`src/rtl/axi_stream_lane_converter_if.sv`:
```
// axi_stream_if: lane-parallel stream bus (data per lane, per-lane mask, packet last).
interface axi_stream_if #(
  parameter int DATA_WIDTH = 32,
  parameter int PAR        = 4
);
  logic                           valid;
  logic                           ready;
  logic                           last;
  logic [PAR-1:0][DATA_WIDTH-1:0] data;
  logic [PAR-1:0]                 mask;
  modport master (output valid, data, mask, last, input ready);
  modport slave  (input valid, data, mask, last, output ready);
endinterface

```
`src/rtl/axi_stream_lane_converter.sv`:
```
// axi_stream_lane_converter: packs (upsize), splits (downsize) or re-registers stream beats
// between lane counts; all m_axis outputs come straight from registers.
module axi_stream_lane_converter #(
  parameter int DATA_WIDTH = 32,
  parameter int IN_PAR     = 4,
  parameter int OUT_PAR    = 8
) (
  input  logic         clk,
  input  logic         rst_n,
  axi_stream_if.slave  s_axis,
  axi_stream_if.master m_axis
);
  if (IN_PAR < 1 || OUT_PAR < 1 || (OUT_PAR % IN_PAR != 0 && IN_PAR % OUT_PAR != 0)) begin : g_bad
    $error("axi_stream_lane_converter: lane ratio must be an integer");
  end

  logic                            valid_q, last_q;
  logic [OUT_PAR*DATA_WIDTH-1:0]   data_q;
  logic [OUT_PAR-1:0]              mask_q;
  logic [IN_PAR*DATA_WIDTH-1:0]    s_data;
  logic                            fire, can_load;

  assign s_data        = s_axis.data;
  assign fire          = s_axis.valid && s_axis.ready;
  assign can_load      = !valid_q || m_axis.ready;
  assign m_axis.valid  = valid_q;
  assign m_axis.data   = data_q;
  assign m_axis.mask   = mask_q;
  assign m_axis.last   = last_q;

  if (OUT_PAR > IN_PAR) begin : g_up
    localparam int K  = OUT_PAR / IN_PAR;
    localparam int IW = $clog2(K);
    localparam int BW = IN_PAR * DATA_WIDTH;
    logic [IW-1:0]                 idx_q;
    logic [OUT_PAR*DATA_WIDTH-1:0] acc_data_q, word_data_d;
    logic [OUT_PAR-1:0]            acc_mask_q, word_mask_d;
    logic                          done;
    // Unwritten lanes stay zero because the accumulator is cleared on every completion.
    always_comb begin
      word_data_d = acc_data_q;
      word_mask_d = acc_mask_q;
      word_data_d[int'(idx_q)*BW +: BW]         = s_data;
      word_mask_d[int'(idx_q)*IN_PAR +: IN_PAR] = s_axis.mask;
    end
    assign done         = idx_q == IW'(K-1) || s_axis.last;
    assign s_axis.ready = rst_n && (!done || can_load);
    always_ff @(posedge clk or negedge rst_n) begin
      if (!rst_n) begin
        valid_q    <= 1'b0;
        last_q     <= 1'b0;
        data_q     <= '0;
        mask_q     <= '0;
        idx_q      <= '0;
        acc_data_q <= '0;
        acc_mask_q <= '0;
      end else begin
        if (valid_q && m_axis.ready) valid_q <= 1'b0;
        if (fire) begin
          acc_data_q <= done ? '0 : word_data_d;
          acc_mask_q <= done ? '0 : word_mask_d;
          idx_q      <= done ? '0 : idx_q + 1'b1;
          if (done) begin
            valid_q <= 1'b1;
            data_q  <= word_data_d;
            mask_q  <= word_mask_d;
            last_q  <= s_axis.last;
          end
        end
      end
    end
  end else if (IN_PAR > OUT_PAR) begin : g_down
    localparam int K  = IN_PAR / OUT_PAR;
    localparam int JW = $clog2(K);
    localparam int SW = OUT_PAR * DATA_WIDTH;
    logic [IN_PAR*DATA_WIDTH-1:0] hold_data_q;
    logic [IN_PAR-1:0]            hold_mask_q;
    logic                         hold_last_q, hv_q;
    logic [JW-1:0]                j_q, t_q, tsel;
    logic [SW-1:0]                slice_data;
    logic [OUT_PAR-1:0]           slice_mask;
    logic                         issue;
    // tsel is the final slice to emit: the highest populated one on a last beat, else all.
    always_comb begin
      tsel = '0;
      for (int i = 0; i < K; i++)
        if (|s_axis.mask[i*OUT_PAR +: OUT_PAR]) tsel = JW'(i);
      tsel = s_axis.last ? tsel : JW'(K-1);
    end
    assign slice_data   = hold_data_q[int'(j_q)*SW +: SW];
    assign slice_mask   = hold_mask_q[int'(j_q)*OUT_PAR +: OUT_PAR];
    assign issue        = hv_q && can_load;
    assign s_axis.ready = rst_n && (!hv_q || (j_q == t_q && can_load));
    always_ff @(posedge clk or negedge rst_n) begin
      if (!rst_n) begin
        valid_q     <= 1'b0;
        last_q      <= 1'b0;
        data_q      <= '0;
        mask_q      <= '0;
        hold_data_q <= '0;
        hold_mask_q <= '0;
        hold_last_q <= 1'b0;
        hv_q        <= 1'b0;
        j_q         <= '0;
        t_q         <= '0;
      end else begin
        if (valid_q && m_axis.ready) valid_q <= 1'b0;
        if (issue) begin
          valid_q <= 1'b1;
          data_q  <= slice_data;
          mask_q  <= slice_mask;
          last_q  <= hold_last_q && j_q == t_q;
          j_q     <= j_q + 1'b1;
          if (j_q == t_q) hv_q <= 1'b0;
        end
        if (fire) begin
          hold_data_q <= s_data;
          hold_mask_q <= s_axis.mask;
          hold_last_q <= s_axis.last;
          t_q         <= tsel;
          // From idle the first slice bypasses the holding register for one-cycle latency.
          if (!hv_q && can_load) begin
            valid_q <= 1'b1;
            data_q  <= s_data[SW-1:0];
            mask_q  <= s_axis.mask[OUT_PAR-1:0];
            last_q  <= s_axis.last && tsel == '0;
            j_q     <= JW'(1);
            hv_q    <= tsel != '0;
          end else begin
            j_q  <= '0;
            hv_q <= 1'b1;
          end
        end
      end
    end
  end else begin : g_eq
    assign s_axis.ready = rst_n && can_load;
    always_ff @(posedge clk or negedge rst_n) begin
      if (!rst_n) begin
        valid_q <= 1'b0;
        last_q  <= 1'b0;
        data_q  <= '0;
        mask_q  <= '0;
      end else begin
        if (valid_q && m_axis.ready) valid_q <= 1'b0;
        if (fire) begin
          valid_q <= 1'b1;
          data_q  <= s_data;
          mask_q  <= s_axis.mask;
          last_q  <= s_axis.last;
        end
      end
    end
  end
endmodule

```
`src/flat_wrapper.sv`:
```
// flat-port wrapper written by rule: the top's interface ports become plain ports
module axi_stream_lane_converter_flat 
#(
  parameter int DATA_WIDTH = 32,
  parameter int IN_PAR     = 4,
  parameter int OUT_PAR    = 8
)
  (clk, rst_n, s_axis_valid, s_axis_data, s_axis_mask, s_axis_last, s_axis_ready, m_axis_valid, m_axis_data, m_axis_mask, m_axis_last, m_axis_ready);
  axi_stream_if #(.DATA_WIDTH(DATA_WIDTH), .PAR(4)) s_axis_i ();
  axi_stream_if #(.DATA_WIDTH(DATA_WIDTH), .PAR(8)) m_axis_i ();
  input  logic clk;
  input  logic rst_n;
  input wire logic [$bits(s_axis_i.valid)-1:0] s_axis_valid;
  input wire logic [$bits(s_axis_i.data)-1:0] s_axis_data;
  input wire logic [$bits(s_axis_i.mask)-1:0] s_axis_mask;
  input wire logic [$bits(s_axis_i.last)-1:0] s_axis_last;
  output wire logic [$bits(s_axis_i.ready)-1:0] s_axis_ready;
  output wire logic [$bits(m_axis_i.valid)-1:0] m_axis_valid;
  output wire logic [$bits(m_axis_i.data)-1:0] m_axis_data;
  output wire logic [$bits(m_axis_i.mask)-1:0] m_axis_mask;
  output wire logic [$bits(m_axis_i.last)-1:0] m_axis_last;
  input wire logic [$bits(m_axis_i.ready)-1:0] m_axis_ready;
  assign s_axis_i.valid = s_axis_valid;
  assign s_axis_i.data = s_axis_data;
  assign s_axis_i.mask = s_axis_mask;
  assign s_axis_i.last = s_axis_last;
  assign s_axis_ready = s_axis_i.ready;
  assign m_axis_valid = m_axis_i.valid;
  assign m_axis_data = m_axis_i.data;
  assign m_axis_mask = m_axis_i.mask;
  assign m_axis_last = m_axis_i.last;
  assign m_axis_i.ready = m_axis_ready;
  axi_stream_lane_converter #(.DATA_WIDTH(DATA_WIDTH), .IN_PAR(IN_PAR), .OUT_PAR(OUT_PAR)) u_core (.clk(clk), .rst_n(rst_n), .s_axis(s_axis_i), .m_axis(m_axis_i));
endmodule
```
`config.mk`:
```
export PLATFORM = ihp-sg13g2
export DESIGN_NAME = axi_stream_lane_converter_flat
export DESIGN_NICKNAME = d
export VERILOG_FILES = /design/src/rtl/axi_stream_lane_converter_if.sv /design/src/rtl/axi_stream_lane_converter.sv /design/src/flat_wrapper.sv
export SDC_FILE = /design/constraint.sdc
export NUM_CORES = 1
export LEC_CHECK = 0
export BUFFER_PORTS_ARGS = -buffer_cell sg13g2_buf_2
export CELL_PAD_IN_SITES_DETAIL_PLACEMENT = 1
export CELL_PAD_IN_SITES_GLOBAL_PLACEMENT = 1
export CORE_UTILIZATION = 48
export CTS_BUF_LIST = sg13g2_buf_4
export CTS_CLUSTER_SIZE = 7
export DETAILED_ROUTE_END_ITERATION = 6
export GPL_ROUTABILITY_DRIVEN = 0
export PLACE_DENSITY_LB_ADDON = 0.1
export REMOVE_ABC_BUFFERS = 1
export SYNTH_ARGS = -nofsm -noshare
export SYNTH_HDL_FRONTEND = slang
export SYNTH_SLANG_ARGS = --single-unit
export TNS_END_PERCENT = 100
```
`constraint.sdc`:
```
create_clock -name clk -period 1.42 [get_ports clk]
set_input_delay 0.355 -clock clk [delete_from_list [all_inputs] [get_ports clk]]
set_output_delay 0.355 -clock clk [all_outputs]
set_load 0.01 [all_outputs]
```
; ---- Yosys cells after proc, flatten, opt, wreduce, memory -nomap -nowiden
; Index checks and enable logic that the tools add are counted.
[totals]
register_bits = 531
input_bits = 137
out_inout_bits = 267
elab_cells = 31
[classes]
add_sub_neg = 3
n_shift = 4
n_mux = 8
reduce_logical = 9
[ops]
columns = cell, count
row1 = 256-bit bitwise mux, 1
row2 = 256-bit 2-to-1 mux, 1
row3 = 128-bit by 33-bit variable shift with 256-bit output (first input constant), 1
row4 = 128-bit by 33-bit variable part select with 256-bit output, 1
row5 = 3-bit negation with 33-bit output, 1
row6 = 8-bit negation with 33-bit output, 1
row7 = 4-bit by 33-bit variable shift with 8-bit output (first input constant), 1
row8 = 4-bit by 33-bit variable part select with 8-bit output, 1
row9 = 8-bit bitwise mux, 1
row10 = 8-bit 2-to-1 mux, 1
row11 = 1-bit 2-to-1 mux, 4
row12 = 1-bit logical AND, 3
row13 = 1-bit logical OR, 3
row14 = 1-bit zero test, 2
row15 = 2-bit AND reduction, 1
row16 = 1-bit adder (second input constant), 1

; ---- Depth between registers and ports, before layout
[logic_depth]
ltp_word = 6
mapped_depth = 8
mapped_depth_nobuf = 3

; ---- Worst setup path after synthesis
; No wires, ideal clock.
[synth_timing]
path_kind = input-to-output
startpoint = input port s_axis_last
endpoint = output port s_axis_ready
arrival_time_ns = 0.777
required_time_ns = 1.065
path_slack_ns = 0.288
cell_stages = 5
path_buffers = 2
cell_sequence = nor2_2 -> buf_8 -> buf_1 -> o21ai_1 -> inv_1
[synth_via]
elab_chain_cells = 4
[synth_lines]
columns = element, line_no
row1 = from (decl), flat_wrapper.sv:16  ; input wire logic [$bits(s_axis_i.last)-1:0] s_axis_last;
row2 = 1-bit logical OR, axi_stream_lane_converter.sv:46  ; assign done = idx_q == IW'(K-1) || s_axis.last;
row3 = 1-bit zero test, axi_stream_lane_converter.sv:47  ; assign s_axis.ready = rst_n && (!done || can_load);
row4 = 1-bit logical OR, axi_stream_lane_converter.sv:47
row5 = 1-bit logical AND, axi_stream_lane_converter.sv:47
row6 = to (decl), flat_wrapper.sv:17  ; output wire logic [$bits(s_axis_i.ready)-1:0] s_axis_ready;
; No other way between the ends.

; ---- Worst setup path in the final report
[layout_timing]
startpoint = register u_core.valid_q (netlist: u_core.m_axis.valid)
endpoint = output port s_axis_ready
[layout_via]
elab_chain_cells = 4
[layout_lines]
columns = element, line_no
row1 = from (decl), axi_stream_lane_converter.sv:17  ; logic valid_q, last_q;
row2 = from (signal assigned), axi_stream_lane_converter.sv:50  ; valid_q <= 1'b0;
row3 = from (signal assigned), axi_stream_lane_converter.sv:58  ; if (valid_q && m_axis.ready) valid_q <= 1'b0;
row4 = from (signal assigned), axi_stream_lane_converter.sv:64  ; valid_q <= 1'b1;
row5 = 1-bit zero test, axi_stream_lane_converter.sv:25  ; assign can_load = !valid_q || m_axis.ready;
row6 = 1-bit logical OR, axi_stream_lane_converter.sv:25
row7 = 1-bit logical OR, axi_stream_lane_converter.sv:47
row8 = 1-bit logical AND, axi_stream_lane_converter.sv:47
; No other way between the ends.

==> qor.csv <==
metric;value;unit
relSlewSlack;90.1;%
startpoint;u_core.m_axis.valid;
area_growth;22.2;%
r2r-start;u_core.g_up.idx_q;
ys_ff_latch;531;
seqCellArea;0.0260;mm2
cp_top_family;flip-flops;
peakVddDrop;9.42;mV
synth_area_leader_cell;dfrbpq_1;
drv_fanout;1;
fin_area;0.0512;mm2
syn_inst;1728;
grt_pass1_wl;131000;um
slowest_delay;0.19;ns
grt-ovfl-total;0;
multi_input_area;0.0133;mm2
synth_comb_area_leader;multiplexers;
cts-root-buf;buf_4;
detail_route.wl_per_cell;34.0;um
drtIter0Drc;608;
pwr-share-clk;17.1;%
avgSynthCellArea;24.2;um2
ys_seq_area_share;62.1;%
synth-compound-area-share;2.97;%
num-fill-cells;4975;
finClkSkew;0.0186;ns
muxShareOfSynthArea;22.9;%
fin_crit_sh;101;%
numCtsBuffers;110;
crit_buf_inv;2;
drtPass1Iterations;4;
num_io_pins;404;
ant_nets;0;
critPathCaptureType;output port;
dieArea;0.109;mm2
yosysUniqueCellTypes;19;
cts_buffer_depth;3;
io_buffers;403;
route.detailed.drc;0;
syn-cell-area;0.0419;mm2
crit_chain;nand2b_1 > o21ai_1 > inv_2 > buf_8;
synthTopCellsByArea;dfrbpq_1, mux2_1, o21ai_1;
violations;fanout limit, setup timing;
dp_hpwl;69500;um
p_per_area;772;mW/mm2
max_slew.worst_pin.slew;0.249;ns
drive_above_1_share;25.2;%
min_path_type;in2reg;
gr-usage-all-layers;10.4;%
internal_power;31.4;mW
crit_slowest_cell;dfrbpq_2;
antenna_cells;0;
setup_tns;-0.0133;ns
outcome;complete, but fails checks;
start_util;48.8;%
worst-path-max-fanout;2;
p_sw;8.05;mW
insertion_delay;0.50;ns
drv_slew;0;
grt_setup_unrepaired;yes;
synth-xor-area-share;0;%
nets;2705;
yosys.area_share.simple;5.98;%
pre_cts_ws;-0.184;ns
cts_max_level;4;
critical_path_class;reg2out;
synthFlopType;dfrbpq_1;
antenna_found_initial;0;
cts_tree;built;
core_area;0.0858;mm2
fp.dieH;330;um
critPathLaunchType;flip-flop;
ys_warn_count;1;
post-route-min-period;1.43;ns
seqPwrFrac;64.1;%
p_leak;2310;nW
clk_pin_slew;0.04;ns
worstHoldStart;s_axis_data[80];
die_w;330;um
combinationalPowerShare;18.8;%
critPathRequiredTime;1.07;ns
place_area;0.0471;mm2
yosys.cell_count.top_type;dfrbpq_1;
setup_viol;1;
wl;89400;um
crit_arrival;1.08;ns
numClockSinks;531;
synth_top_area_share;62.1;%
rows;77;
grt_pass1_vias;17200;
hold_viol_final;0;
p_sw_share;20.4;%
synthTopCellsByCount;dfrbpq_1, mux2_1, inv_1, o21ai_1, nand3_1;
maxCapViolCount;0;
grt_max_degree;17;
final.setup.worst_slack;-0.0133;ns
vias_per_cell;5.90;
taps;0;
fmax;698;MHz
vias;15500;
what timing repair did:
action                     in CTS  in global routing
hold endpoints to repair        7                112
pin swaps                       2                  1
resized for setup              11                  9
setup endpoints to repair       9                 73
setup buffers                   5                  0
hold buffers                    7                112
cells by family after synthesis:
group,after synthesis
AND/OR/NAND/NOR,275
buffers and inverters,257
multiplexers,528
flip-flops,531
AO/OA/AOI/OAI,137
cells in the final DEF, fill, tap and decap left out, drive strengths merged, types with 2 or more instances in the layout:
master       netlist  layout
buf              122     844
inv              135     196
a21oi              2       2
o21ai            135     135
nor3               2       2
and2             133     133
nand3            134     134
dlygate4sd3        0     119
dfrbpq           531     531
nand2              2       2
mux2             528     528
metrics by stage:
| step | util [%] | instances | power [mW] | hold WS [ns] |
|---|---|---|---|---|
| floorplan | - | 1606 | 29.7 | 0.254 |
| global placement | 54.9 | 2333 | 32.7 | 0.263 |
| detailed placement | 54.9 | 2334 | 32.8 | 0.265 |
| CTS | 57.5 | 2519 | 39.5 | 0.000634 |
| global route | 59.7 | 2630 | 41.0 | -0.00525 |
| finish | 59.7 | 2630 | 39.5 | 0.0646 |
layout make-up:
type	instances	share of cell area, %
Clock inverter	61	0.741
Timing Repair Buffer	850	17.7
Multi-Input combinational cell	940	26.1
Sequential cell	531	50.8
Clock buffer	113	3.21
Inverter	135	1.44
worst paths after layout:
check	to	slack [ns]	cells after the start
max in group asynchronous	u_core.g_up.acc_data_q[251]	0.50	6
min in group asynchronous	u_core.g_up.idx_q	0.32	3
worst min-delay path	u_core.g_up.acc_data_q[80]	0.06	3
worst max register to register	u_core.m_axis.data[201]	0.09	8
worst min register to register	u_core.g_up.acc_data_q[179]	0.27	1
worst max-delay path	s_axis_ready	-0.01	4
state kept, by name (all words and copies together), names as in the netlist:
signal,flops
u_core.g_up.acc_data_q,256
u_core.g_up.acc_mask_q,8
u_core.g_up.idx_q,1
u_core.m_axis.data,256
u_core.m_axis.last,1
u_core.m_axis.mask,8
u_core.m_axis.valid,1
power by group through the flow:
stage	clock (mW)	combinational [mW]	sequential, mW
6_report	6.77	7.43	25.3
5_1_grt	7.45	8.03	25.5
4_1_cts	6.82	7.32	25.3
3_5_place_dp	0	7.26	25.6
3_3_place_gp	0	7.14	25.6
2_1_floorplan	0	4.58	25.1
layer usage:
| metal | up-vias | routed length [um] | GRT usage (%) |
|---|---|---|---|
| Metal1 | 8097 | - | - |
| Metal2 | 7358 | 48900 | 25.2 |
| Metal3 | 69 | 40000 | 16.9 |
| Metal4 | 0 | 486 | 0.0660 |
| Metal5 | - | 0 | 0 |
worst reg2reg max path, stage by stage (launching register included):
cell      delay, ns
dfrbpq_2       0.20
buf_1          0.10
buf_2          0.12
buf_8          0.10
buf_8          0.09
buf_2          0.15
buf_1          0.15
mux2_1         0.19
mux2_1         0.13
(Power assumes the default switching activity.)
